`src/rtl/serial_sub.sv`:
```
// Bit-serial ripple-borrow subtractor: d = a - b - bin (mod 2^WIDTH), one bit per clock, LSB first.
// Results and borrow-out are published only at completion; partial results stay internal.
module serial_sub #(
  parameter int unsigned WIDTH = 4
) (
  input  logic             clk,
  input  logic             rst,
  input  logic             start,
  input  logic [WIDTH-1:0] a,
  input  logic [WIDTH-1:0] b,
  input  logic             bin,
  output logic             busy,
  output logic             done,
  output logic [WIDTH-1:0] d,
  output logic             bout
);

  localparam int unsigned IdxW = (WIDTH > 1) ? $clog2(WIDTH) : 1;
  localparam logic [IdxW-1:0] LastIdx = IdxW'(WIDTH - 1);

  typedef enum logic [0:0] {StIdle, StRun} state_e;

  state_e            state_q, state_d;
  logic [WIDTH-1:0]  a_q, a_d, b_q, b_d, sh_q, sh_d, d_q, d_d;
  logic              br_q, br_d, bout_q, bout_d, done_q, done_d;
  logic [IdxW-1:0]   idx_q, idx_d;

  logic              abit, bbit, dbit, br_next;
  logic [WIDTH-1:0]  sh_next;

  // Full-subtractor stage on the currently indexed bit pair.
  always_comb begin
    abit    = a_q[idx_q];
    bbit    = b_q[idx_q];
    dbit    = abit ^ bbit ^ br_q;
    br_next = (~abit & bbit) | (~abit & br_q) | (bbit & br_q);
    sh_next = {dbit, sh_q[WIDTH-1:1]};
  end

  always_ff @(posedge clk) begin
    if (rst) begin
      state_q <= StIdle;
      a_q     <= '0;
      b_q     <= '0;
      sh_q    <= '0;
      d_q     <= '0;
      br_q    <= 1'b0;
      bout_q  <= 1'b0;
      done_q  <= 1'b0;
      idx_q   <= '0;
    end else begin
      state_q <= state_d;
      a_q     <= a_d;
      b_q     <= b_d;
      sh_q    <= sh_d;
      d_q     <= d_d;
      br_q    <= br_d;
      bout_q  <= bout_d;
      done_q  <= done_d;
      idx_q   <= idx_d;
    end
  end

  always_comb begin
    state_d = state_q;
    a_d     = a_q;
    b_d     = b_q;
    sh_d    = sh_q;
    d_d     = d_q;
    br_d    = br_q;
    bout_d  = bout_q;
    done_d  = 1'b0;
    idx_d   = idx_q;
    unique case (state_q)
      StIdle: begin
        if (start) begin
          a_d     = a;
          b_d     = b;
          br_d    = bin;
          sh_d    = '0;
          idx_d   = '0;
          state_d = StRun;
        end
      end
      StRun: begin
        sh_d  = sh_next;
        br_d  = br_next;
        idx_d = idx_q + 1'b1;
        if (idx_q == LastIdx) begin
          d_d     = sh_next;
          bout_d  = br_next;
          done_d  = 1'b1;
          idx_d   = '0;
          state_d = StIdle;
        end
      end
      default: state_d = StIdle;
    endcase
  end

  always_comb begin
    busy = (state_q == StRun);
    done = done_q;
    d    = d_q;
    bout = bout_q;
  end

endmodule

```
`config.mk`:
```
export PLATFORM = ihp-sg13g2
export DESIGN_NAME = serial_sub
export DESIGN_NICKNAME = d
export VERILOG_FILES = /design/src/rtl/serial_sub.sv
export SDC_FILE = /design/constraint.sdc
export NUM_CORES = 1
export LEC_CHECK = 0
export ABC_AREA = 1
export CAP_MARGIN = 10
export CORE_MARGIN = 35
export CORE_UTILIZATION = 39
export DETAILED_ROUTE_END_ITERATION = 12
export DONT_BUFFER_PORTS = 1
export RECOVER_POWER = 50
export SETUP_SLACK_MARGIN = 0.5
export SLEW_MARGIN = 15
export SYNTH_ARGS = -nofsm -noshare
export SYNTH_HDL_FRONTEND = slang
export SYNTH_SLANG_ARGS = --single-unit
```
`constraint.sdc`:
```
create_clock -name clk -period 1 [get_ports clk]
set_input_delay 0.1 -clock clk [delete_from_list [all_inputs] [get_ports clk]]
set_output_delay 0.1 -clock clk [all_outputs]
set_load 0.05 [all_outputs]
```
==> run metrics, run 1 <==
status=finished with violations; failing checks=setup timing; Die W=139.5 um; Tot Pwr=1.715 mW; vias in the first global route=923; pre-CTS worst setup slack=0.04260 ns; Worst path most repeated cell=nand2_2; Final nets=201; initial antenna violation count=0; CP startpoint kind=flop; die area=19450 sq um; fin crit period=1.003 ns; LEAKAGE=126.9 nW; synthesized flop and latch total=21; hold slack=0.01832 ns; fin crit share=1.003; FMAX=0.9966 GHz; combined area of the multi-input logic cells=796.5 sq um; Layout Skew=0.006420 ns; num rows=17; Fill cells=222; CP Cell Sequence=buf_2 > nand3_1 > nand2_2 > nor2_2 > nand2_2 > nand2_2 > nand2_2 > nand3_1 > o21ai_1; final hold vios=0; max-fanout violation count=0; Area Overhead vs Synth=47.83%; DRT Pass-1 Iters=4; post-DR wirelength/cell=21.99 um; Worst path slowest cell=dfrbpq_2; later-pin clock latency in the skew report=0.19 ns; proportion of layout cells with a drive suffix above 1=0.3789; Crit. End Element=flop; ANT nets after route=0; crit-path max FO=8; Reg area=1043 sq um; CTS clk-pin slew, worst paths=0.07 ns; RSZ-0062 raised after global routing=yes; diodes inserted=0; DR vias=963; First DRT Iteration DRCs=32; Pwr Density=616.4 nW/um^2; worst vdd ir=3812 uV; Slew headroom=0.9351; initial core utilization=0.4236; core area=4442 sq um; post-DP HPWL=2696 um; Total GRT Usage=0.02715; Worst Tran Pin Value=0.1626 ns; Num CTS Buffers=5; Core Util, Final=0.6262; Final setup viols=1; CP arrival=1.06 ns; clock root cell=buf_2; vias per inst=5.068; R2R Setup Slk=-0.003 ns; CP required=1.06 ns; Mapped Area=1882 sq um; Netlist cell types=21; Largest stage delay, worst path=0.26 ns; number of max-cap violations=0; CTS tree=done; IO buf count=0; Tapcells=0; sequential-to-total area share from yosys stat=0.5468; largest net degree at the start of global routing=9; global-route wire length before repair=5810 um; Residual DRC=0; Gate Count Post-Synth=123; GRT overflow=0; Top Ports=19; gpl congestion=0.4702; DRT Wirelength=4179 um; critical path type=reg2reg; Hold Crit Class=in2reg; Max clock buf depth=2; PnR worst setup slack=-0.003441 ns; syn_area_per_cell=15.30 sq um; CTS H-tree depth=2; clk sinks=21; Final Max Tran Viols=0; Syn. warnings=1; Die Ht=139.5 um
kinds of logic (layout without fill, tap and decap cells):
logic type | after synthesis | count (layout) | share of synthesized area
compound gates | 26 | 26 | 0.1282
buf+inv | 25 | 72 | 0.08969
flops | 21 | 21 | 0.5468
other cells | 1 | 21 | 0.003858
simple gates | 50 | 50 | 0.2315
cells in the mapped netlist, drive strengths merged:
cell type,instances,area (sq um)
nand2,17,141.5
nor2b,3,30.84
buf,3,41.73
nor4,1,10.89
a22oi,3,32.55
dfrbpq,21,1029
nand3,9,81.65
inv,22,127.0
tiehi,1,7.258
nand2b,1,9.072
nor3,3,34.47
a21oi,10,90.72
nor2,16,127.0
o21ai,13,117.9
final timing paths:
kind,from,endpoint,depth (start not counted)
worst max-delay path,idx_q[0],d[3],9
worst min-delay path,a[2],a_q[2],2
worst max register to register,idx_q[0],d[3],9
worst min register to register,sh_q[1],d[0],2
cell usage in the layout, fill, tap and decap left out:
master and instances:
nor2_2 10, a21oi_2 8, nor2b_1 1, nor4_2 1, a22oi_1 3, dfrbpq_1 13
inv_2 4, buf_1 17, a21oi_1 2, nand3_1 9, dfrbpq_2 8, o21ai_1 13
nor2_1 6, nand2_2 13, buf_16 1, nand2_1 4, inv_1 19, inv_4 2
buf_2 11, nand2b_1 1, nor3_2 2, nor2b_2 2, nor3_1 1, buf_8 10
tiehi 21, dlygate4sd3_1 8
state kept, by name, indices dropped and copies added, names as in the netlist:
signal  count
idx_q       2
b_q         4
br_q        1
done        1
busy        1
a_q         4
sh_q        3
bout        1
d           4
layout make-up:
class | count | area share
flip-flops and latches | 21 | 0.3751
clock buffers | 5 | 0.01631
clock inverters | 3 | 0.005871
inverters | 22 | 0.04958
multi-input cells | 76 | 0.2864
repair buffers | 42 | 0.2120
tie cells | 21 | 0.05479
per-stage QoR:
step | cell area, sq um | setup TNS, ns | instances
2_1_floorplan | 2139 | 0 | 143
3_3_place_gp | 2157 | 0 | 154
3_5_place_dp | 2157 | 0 | 154
4_1_cts | 2529 | 0 | 175
5_1_grt | 2781 | -0.1364 | 190
6_report | 2781 | -0.003441 | 190
metal layers:
metal,GRT usage,vias to the layer above,wire [um]
Metal5,0,-,0
Metal4,0,0,153
Metal3,0.04022,25,1501
Metal2,0.07166,419,2523
Metal1,-,519,-
worst max-delay path, delay by kind of cell (launching register included):
| kind | cells | cell delay [ns] |
|---|---|---|
| and+or+nand+nor | 7 | 0.42 |
| DFF | 1 | 0.26 |
| buffers and inverters | 1 | 0.11 |
| AOI/OAI and AO/OA | 1 | 0.06 |
timing repair:
item | in CTS | in global routing
endpoints found under the hold margin | 6 | 11
setup buffers | 12 | 8
endpoints found under the setup margin | 28 | 28
hold buffers | 1 | 7
pin swaps | 7 | 11
gates resized for setup | 44 | 17
report_power, final:
part	total [mW]	internal, mW	switching, mW
clock	0.302	0.109	0.192
combinational	0.218	0.105	0.112
sequential	1.20	1.17	0.0224
No activity file was read; power rests on OpenSTA's default activity.
==> run 2, diff against run 1 <==
--- a/config.mk
+++ b/config.mk
@@ -5,8 +5,7 @@
 export SDC_FILE = /design/constraint.sdc
 export NUM_CORES = 1
 export LEC_CHECK = 0
-export ABC_AREA = 1
-export CAP_MARGIN = 10
+export CAP_MARGIN = 20
 export CORE_MARGIN = 35
 export CORE_UTILIZATION = 39
 export DETAILED_ROUTE_END_ITERATION = 12
==> run 2 against run 1 <==
Against the previous run:
- the flow finishes with violations (hold timing)
- via count is 29% lower
- global-route usage is 0.36 points lower
- worst setup slack better by 0.039 ns
- clock power is 5% lower
- clock-buffer cell count stayed put
- critical path type unchanged
- flip-flop and latch count stayed put
- sequential share of layout area is 8.1 points higher
- total power is 6.6% lower
- non-clock buffer count is 25 lower
- maximum frequency is 4.1% higher
- critical path depth is 5 lower
- die area is 3.9% lower
- largest power group unchanged
==> run metrics, run 2 <==
Area Overhead vs Synth=31.14% (was 47.83%); initial core utilization=0.4334 (was 0.4236); RSZ-0062 raised after global routing=yes (unchanged); failing checks=hold timing (was setup timing); CP Cell Sequence=mux4_1 > xor2_1 > xnor2_1 > o21ai_1 (was buf_2 > nand3_1 > nand2_2 > nor2_2 > nand2_2 > nand2_2 > nand2_2 > nand3_1 > o21ai_1); clock power share=0.179 (was 0.176); Logic pwr share=0.083 (was 0.127); GRT overflow=0 (unchanged); post-DP HPWL=2338 um (was 2696 um); Num CTS Buffers=5 (unchanged); worst vdd ir=7930 uV (was 3812 uV); diodes inserted=0 (unchanged); Pwr Density=703.5 nW/um^2 (was 616.4 nW/um^2); Die W=136.7 um (was 139.5 um); core area=4006 sq um (was 4442 sq um); critical path type=reg2reg (unchanged); crit path to=sh_q[3] (was d[3]); Sw Ratio=0.1644 (was 0.1909); Final Max Tran Viols=0 (unchanged); post-DR wirelength/cell=24.07 um (was 21.99 um); global-route wire length before repair=4629 um (was 5810 um); number of max-cap violations=0 (unchanged); CP startpoint kind=flop (unchanged); vias in the first global route=723 (was 923); Top Ports=19 (unchanged); CTS H-tree depth=2 (unchanged); hold slack=-0.05628 ns (was 0.01832 ns); Mapped Area=1736 sq um (was 1882 sq um); clk sinks=21 (unchanged); syn_area_per_cell=18.09 sq um (was 15.30 sq um); num rows=16 (was 17); sequential-to-total area share from yosys stat=0.5925 (was 0.5468); gate family responsible for the most delay along the worst path=multiplexers (was simple AND/OR/NAND/NOR gates); area leader, netlist=dfrbpq_1 (unchanged); Placed Instances=119 (was 154); FMAX=1.037 GHz (was 0.9966 GHz); Layout Skew=0.007641 ns (was 0.006420 ns); Largest stage delay, worst path=0.26 ns (about the same); Slew headroom=0.9177 (was 0.9351); DR vias=684 (was 963); Worst Tran Pin Value=0.2064 ns (was 0.1626 ns); proportion of layout cells with a drive suffix above 1=0.3212 (was 0.3789); ANT nets after route=0 (unchanged); Syn. warnings=1 (unchanged); CP arrival=1.03 ns (was 1.06 ns); fin crit share=0.9639 (was 1.003); post-synth top area share=0.5925 (was 0.5468); later-pin clock latency in the skew report=0.20 ns (was 0.19 ns); DRT Wirelength=3298 um (was 4179 um); CTS clk-pin slew, worst paths=0.07 ns (about the same); reg2reg start=idx_q[0] (unchanged); Gate Count Post-Synth=96 (was 123); cell count along the critical path=4 (was 9); status=finished with violations (unchanged); r2r worst-path depth=4 (was 9); R2R Setup Slk=0.04 ns (was -0.003 ns); fin crit period=0.9639 ns (was 1.003 ns); synthesized flop and latch total=21 (unchanged); Fill cells=228 (was 222); Crit. End Element=flop (unchanged); Max clock buf depth=2 (unchanged); top cells by count, synth=21 x dfrbpq_1, 19 x nand2_1, 14 x a21oi_1 (was 21 x dfrbpq_1, 20 x inv_1, 13 x nor2_1, 13 x o21ai_1, 12 x nand2_1); Sw Pwr=263.3 uW (was 327.3 uW); Die Ht=136.7 um (was 139.5 um); Synth area leaders=dfrbpq_1 59%, nand2_1 7.9%, a21oi_1 7.3%, mux4_1 4.4%, o21ai_1 2.6% (was dfrbpq_1 55%, o21ai_1 6.3%, inv_1 5.8%, nor2_1 5.0%, a21oi_1 4.8%); clock root cell=buf_2 (unchanged); Final nets=148 (was 201); crit path launch=idx_q[0] (unchanged); Tapcells=0 (unchanged); DRT Pass-1 Iters=4 (unchanged); Core Util, Final=0.5684 (was 0.6262); Final Instance Count excl. Fillers=137 (was 190); Final setup viols=0 (was 1); Worst path slowest cell=mux4_1 (was dfrbpq_2); commonest non-fill, non-tap cell in the layout=tiehi (unchanged); gpl congestion=0.4928 (was 0.4702); CTS tree=done (unchanged); LEAKAGE=120.1 nW (was 126.9 nW); initial antenna violation count=0 (unchanged); Worst Path Buf+Inv=0 (was 1); vias per inst=4.993 (was 5.068); commonest non-fill, non-tap cells in the layout=21 x tiehi, 16 x dfrbpq_1, 13 x nand2_1 (was 21 x tiehi, 19 x inv_1, 17 x buf_1); First DRT Iteration DRCs=31 (was 32); ys flop type=dfrbpq_1 (unchanged); CP required=1.06 ns (about the same); Total GRT Usage=0.02351 (was 0.02715); cell-internal power=1.338 mW (was 1.387 mW); Hold Crit Class=in2reg (unchanged); die area=18690 sq um (was 19450 sq um); final hold vios=12 (was 0); Residual DRC=0 (unchanged); Netlist cell types=20 (was 21); max-fanout violation count=0 (unchanged); top-count cell post-synth=dfrbpq_1 (unchanged); Tot Pwr=1.602 mW (was 1.715 mW); largest net degree at the start of global routing=14 (was 9); IO buf count=0 (unchanged); crit-path max FO=3 (was 8); end of the worst register-to-register path=sh_q[3] (was d[3]); sequential share of power=0.738 (was 0.697)
-- run 2: cell types whose count changed in the layout (fill, tap and decap cells not counted), moves of 3 or more --
| cell | delta |
|---|---|
| dfrbpq_2 | -3 |
| o21ai_1 | -8 |
| nor2_1 | -3 |
| inv_1 | -10 |
| inv_2 | -3 |
| dfrbpq_1 | +3 |
| nand2_1 | +9 |
| nand3_1 | -7 |
| buf_1 | -9 |
| nor2_2 | -9 |
| nand2_2 | -7 |
| dlygate4sd3_1 | -8 |
| buf_2 | -5 |
-- run 2: worst min-delay path by stage --
| stage | from | to | cells after the start |
|---|---|---|---|
| after global placement | rst | a_q[3] | 1 |
| final | rst | a_q[2] | 1 |
| after detailed placement | rst | a_q[3] | 1 |
| after global routing | rst | a_q[2] | 1 |
| after CTS | rst | a_q[3] | 1 |
| after floorplan | rst | a_q[3] | 1 |
-- run 2: per-stage QoR --
stage	hold WS, ns	TNS, ns	cell area [sq um]	worst slack [ns]
after global routing	-0.07078	-0.03082	2277	-0.02095
after global placement	0.1616	0	1916	0.06103
after floorplan	0.1527	0	1927	0.08013
final	-0.05628	0	2277	0.03605
after CTS	-0.05555	0	2170	0.02136
after detailed placement	0.1630	-0.006713	1916	-0.006713
-- run 2: per-layer routing --
layer | GRT usage | wire length, um | up-vias
Metal1 | - | - | 395
Metal2 | 0.05587 | 1954 | 278
Metal3 | 0.03980 | 1300 | 11
Metal4 | 0 | 42 | 0
Metal5 | 0 | 0 | -
-- run 2: layout make-up --
cell class                      count  area, sq um  area share
Sequential cell                    21         1038      0.4558
Multi-Input combinational cell     63        729.4      0.3203
Timing Repair Buffer               17        255.8      0.1124
Tie cell                           21        152.4     0.06693
Clock buffer                        5        45.36     0.01992
Inverter                            7        39.92     0.01753
Clock inverter                      3        16.33    0.007171
-- run 2: worst reg2reg max path, delay by kind of cell (launching register included) --
kind                      cells  stage delay [ns]
xor gates and xnor gates      2             0.24
DFF                           1             0.23
AOI/OAI and AO/OA             1             0.11
muxes                         1             0.26
-- run 2: what timing repair did --
action / 4_1_cts / 5_1_grt
resized for setup: 29 / 24
setup buffers: 7 / 3
pin swaps: 3 / 4
endpoints found under the hold margin: 12 / 12
endpoints found under the setup margin: 28 / 28
-- run 2: cells by family (layout without fill, tap and decap cells) --
group	Yosys count	count (layout)	synth area share
simple gates	36	36	0.1662
compound gates	22	22	0.1180
flops	21	21	0.5925
buf+inv	11	32	0.04807
mux	3	3	0.05434
xor+xnor	2	2	0.01672
other cells	1	21	0.004180
-- run 2: power groups by stage --
stage                     clock network, mW  registers (mW)  logic (mW)
after global routing                  0.340            1.18       0.146
after floorplan                           0            1.20      0.0893
final                                 0.287            1.18       0.133
after detailed placement                  0            1.20      0.0924
after global placement                    0            1.20      0.0904
after CTS                             0.298            1.18       0.109
==> run 3, diff against run 2 <==
--- a/config.mk
+++ b/config.mk
@@ -11,7 +11,7 @@
 export DETAILED_ROUTE_END_ITERATION = 12
 export DONT_BUFFER_PORTS = 1
 export RECOVER_POWER = 50
-export SETUP_SLACK_MARGIN = 0.5
+export SETUP_SLACK_MARGIN = 0.15
 export SLEW_MARGIN = 15
 export SYNTH_ARGS = -nofsm -noshare
 export SYNTH_HDL_FRONTEND = slang
==> run 3 against run 2 <==
Against the previous run:
- the run now ends clean
- routed wire length down 9.4%
- flip-flop and latch count unchanged
- clock power about the same
- core utilization down 1.7 points
- cell area down 2.9%
- largest cell class unchanged
- sequential power about the same
- critical path depth unchanged
- register-to-register slack worse by 0.02 ns
- combinational power up 3%
- critical endpoint unchanged
- hold slack better by 0.092 ns
- clock skew down 0.0041 ns
- global-route usage down 0.071 points
- critical path type unchanged
==> run metrics, run 3 (same netlist as run 2, synthesis figures left out) <==
status=completed (was finished with violations); Final Max Tran Viols=0 (unchanged); Slew headroom=0.9106 (was 0.9177); R2R Setup Slk=0.02 ns (was 0.04 ns); Num CTS Buffers=5 (unchanged); CP arrival=1.05 ns (was 1.03 ns); Worst Tran Pin Value=0.2242 ns (was 0.2064 ns); DRT Wirelength=2988 um (was 3298 um); Layout Skew=0.003582 ns (was 0.007641 ns); DR vias=714 (was 684); PnR worst setup slack=0.01829 ns (was 0.03605 ns); CP required=1.07 ns (was 1.06 ns); pre-CTS worst setup slack=0.006323 ns (was -0.006713 ns); combined area of the multi-input logic cells=636.9 sq um (was 729.4 sq um); ANT nets after route=0 (unchanged); Reg area=1031 sq um (was 1038 sq um); fin crit share=0.9817 (was 0.9639); vias in the first global route=770 (was 723); Post-DP Area=1912 sq um (was 1916 sq um); gate family responsible for the most delay along the worst path=multiplexers (unchanged); initial core utilization=0.4334 (unchanged); largest net degree at the start of global routing=13 (was 14); post-route cell area=2210 sq um (was 2277 sq um); Die Ht=136.7 um (unchanged); Max clock buf depth=2 (unchanged); Hold Crit Class=in2reg (unchanged); Tot Pwr=1.603 mW (was 1.602 mW); RSZ-0062 raised after global routing=yes (unchanged); vias per inst=4.958 (was 4.993); critical path type=reg2reg (unchanged); Final nets=155 (was 148); Residual DRC=0 (unchanged); post-DP HPWL=2295 um (was 2338 um); clk sinks=21 (unchanged); later-pin clock latency in the skew report=0.19 ns (was 0.20 ns); Pwr Density=725.3 nW/um^2 (was 703.5 nW/um^2); commonest non-fill, non-tap cells in the layout=21 x tiehi, 20 x dfrbpq_1, 19 x nand2_1 (was 21 x tiehi, 16 x dfrbpq_1, 13 x nand2_1); die area=18690 sq um (unchanged); Worst path slowest cell=mux4_1 (unchanged); GRT overflow=0 (unchanged); Final setup viols=0 (unchanged); IO buf count=0 (unchanged); initial antenna violation count=0 (unchanged); Total GRT Usage=0.02280 (was 0.02351); Crit. End Element=flop (unchanged); gpl congestion=0.4928 (unchanged); commonest non-fill, non-tap cell in the layout=tiehi (unchanged); CTS H-tree depth=2 (unchanged); LEAKAGE=122.8 nW (was 120.1 nW); Area Overhead vs Synth=27.27% (was 31.14%); global-route wire length before repair=4557 um (was 4629 um); clock root cell=buf_2 (unchanged); post-DR wirelength/cell=20.75 um (was 24.07 um); proportion of layout cells with a drive suffix above 1=0.09722 (was 0.3212); crit-path max FO=3 (unchanged); diodes inserted=0 (unchanged); CP startpoint kind=flop (unchanged); CTS tree=done (unchanged); FMAX=1.019 GHz (was 1.037 GHz); max-fanout violation count=0 (unchanged); num rows=16 (unchanged); Worst Path Buf+Inv=0 (unchanged); Largest stage delay, worst path=0.26 ns (about the same); final hold vios=0 (was 12); number of max-cap violations=0 (unchanged); Fill cells=225 (was 228); CTS clk-pin slew, worst paths=0.06 ns (was 0.07 ns); Top Ports=19 (unchanged); fin crit period=0.9817 ns (was 0.9639 ns); DRT Pass-1 Iters=4 (unchanged); core area=4006 sq um (unchanged); Tapcells=0 (unchanged); worst vdd ir=4614 uV (was 7930 uV); First DRT Iteration DRCs=27 (was 31); Die W=136.7 um (unchanged); CP Cell Sequence=mux4_1 > xor2_1 > xnor2_1 > o21ai_1 (unchanged)
-- run 3: cell type report --
type,count,area share
Clock buffer,5,0.02053
Clock inverter,3,0.007389
Inverter,7,0.01806
Multi-Input combinational cell,63,0.2882
Sequential cell,21,0.4663
Tie cell,21,0.06897
Timing Repair Buffer,24,0.1305
-- run 3: what timing repair did --
action,4_1_cts,5_1_grt
endpoints found under the setup margin,9,9
pin swaps,2,0
endpoints found under the hold margin,12,3
hold buffers,7,3
setup buffers,2,1
resized for setup,3,8
-- run 3: metal layers --
metal,routed length (um),vias to the layer above,part of all wire,global-route usage
Metal1,-,411,-,-
Metal2,1593,298,0.53,0.05489
Metal3,1371,5,0.46,0.03805
Metal4,23,0,0.0077,0
Metal5,0,-,0,0
-- run 3: path summary, 6_finish.rpt --
kind / startpoint / end / cells past startpoint
min: start / sh_q[1] / 3
max reg2reg: idx_q[0] / sh_q[3] / 4
min reg2reg: d[3] / d[3] / 2
max: idx_q[0] / sh_q[3] / 4
-- run 3: worst min-delay path: stages --
cell and delay, ns:
nor3_1 0.02, a21oi_1 0.04, nor2_1 0.03
-- run 3: metrics by stage --
stage	instances	hold WS [ns]	setup TNS (ns)	util
5_1_grt	144	0.01910	-0.03776	0.5516
3_3_place_gp	121	0.1607	0	0.4774
6_report	144	0.03522	0	0.5516
2_1_floorplan	116	0.1527	0	-
3_5_place_dp	121	0.1630	0	0.4774
4_1_cts	138	0.004885	0	0.5263
-- run 3: power by group --
part / switching [mW] / internal (mW)
clock network: 0.176 / 0.109
registers: 0.0155 / 1.17
logic: 0.0648 / 0.0719
total: 0.256 / 1.35
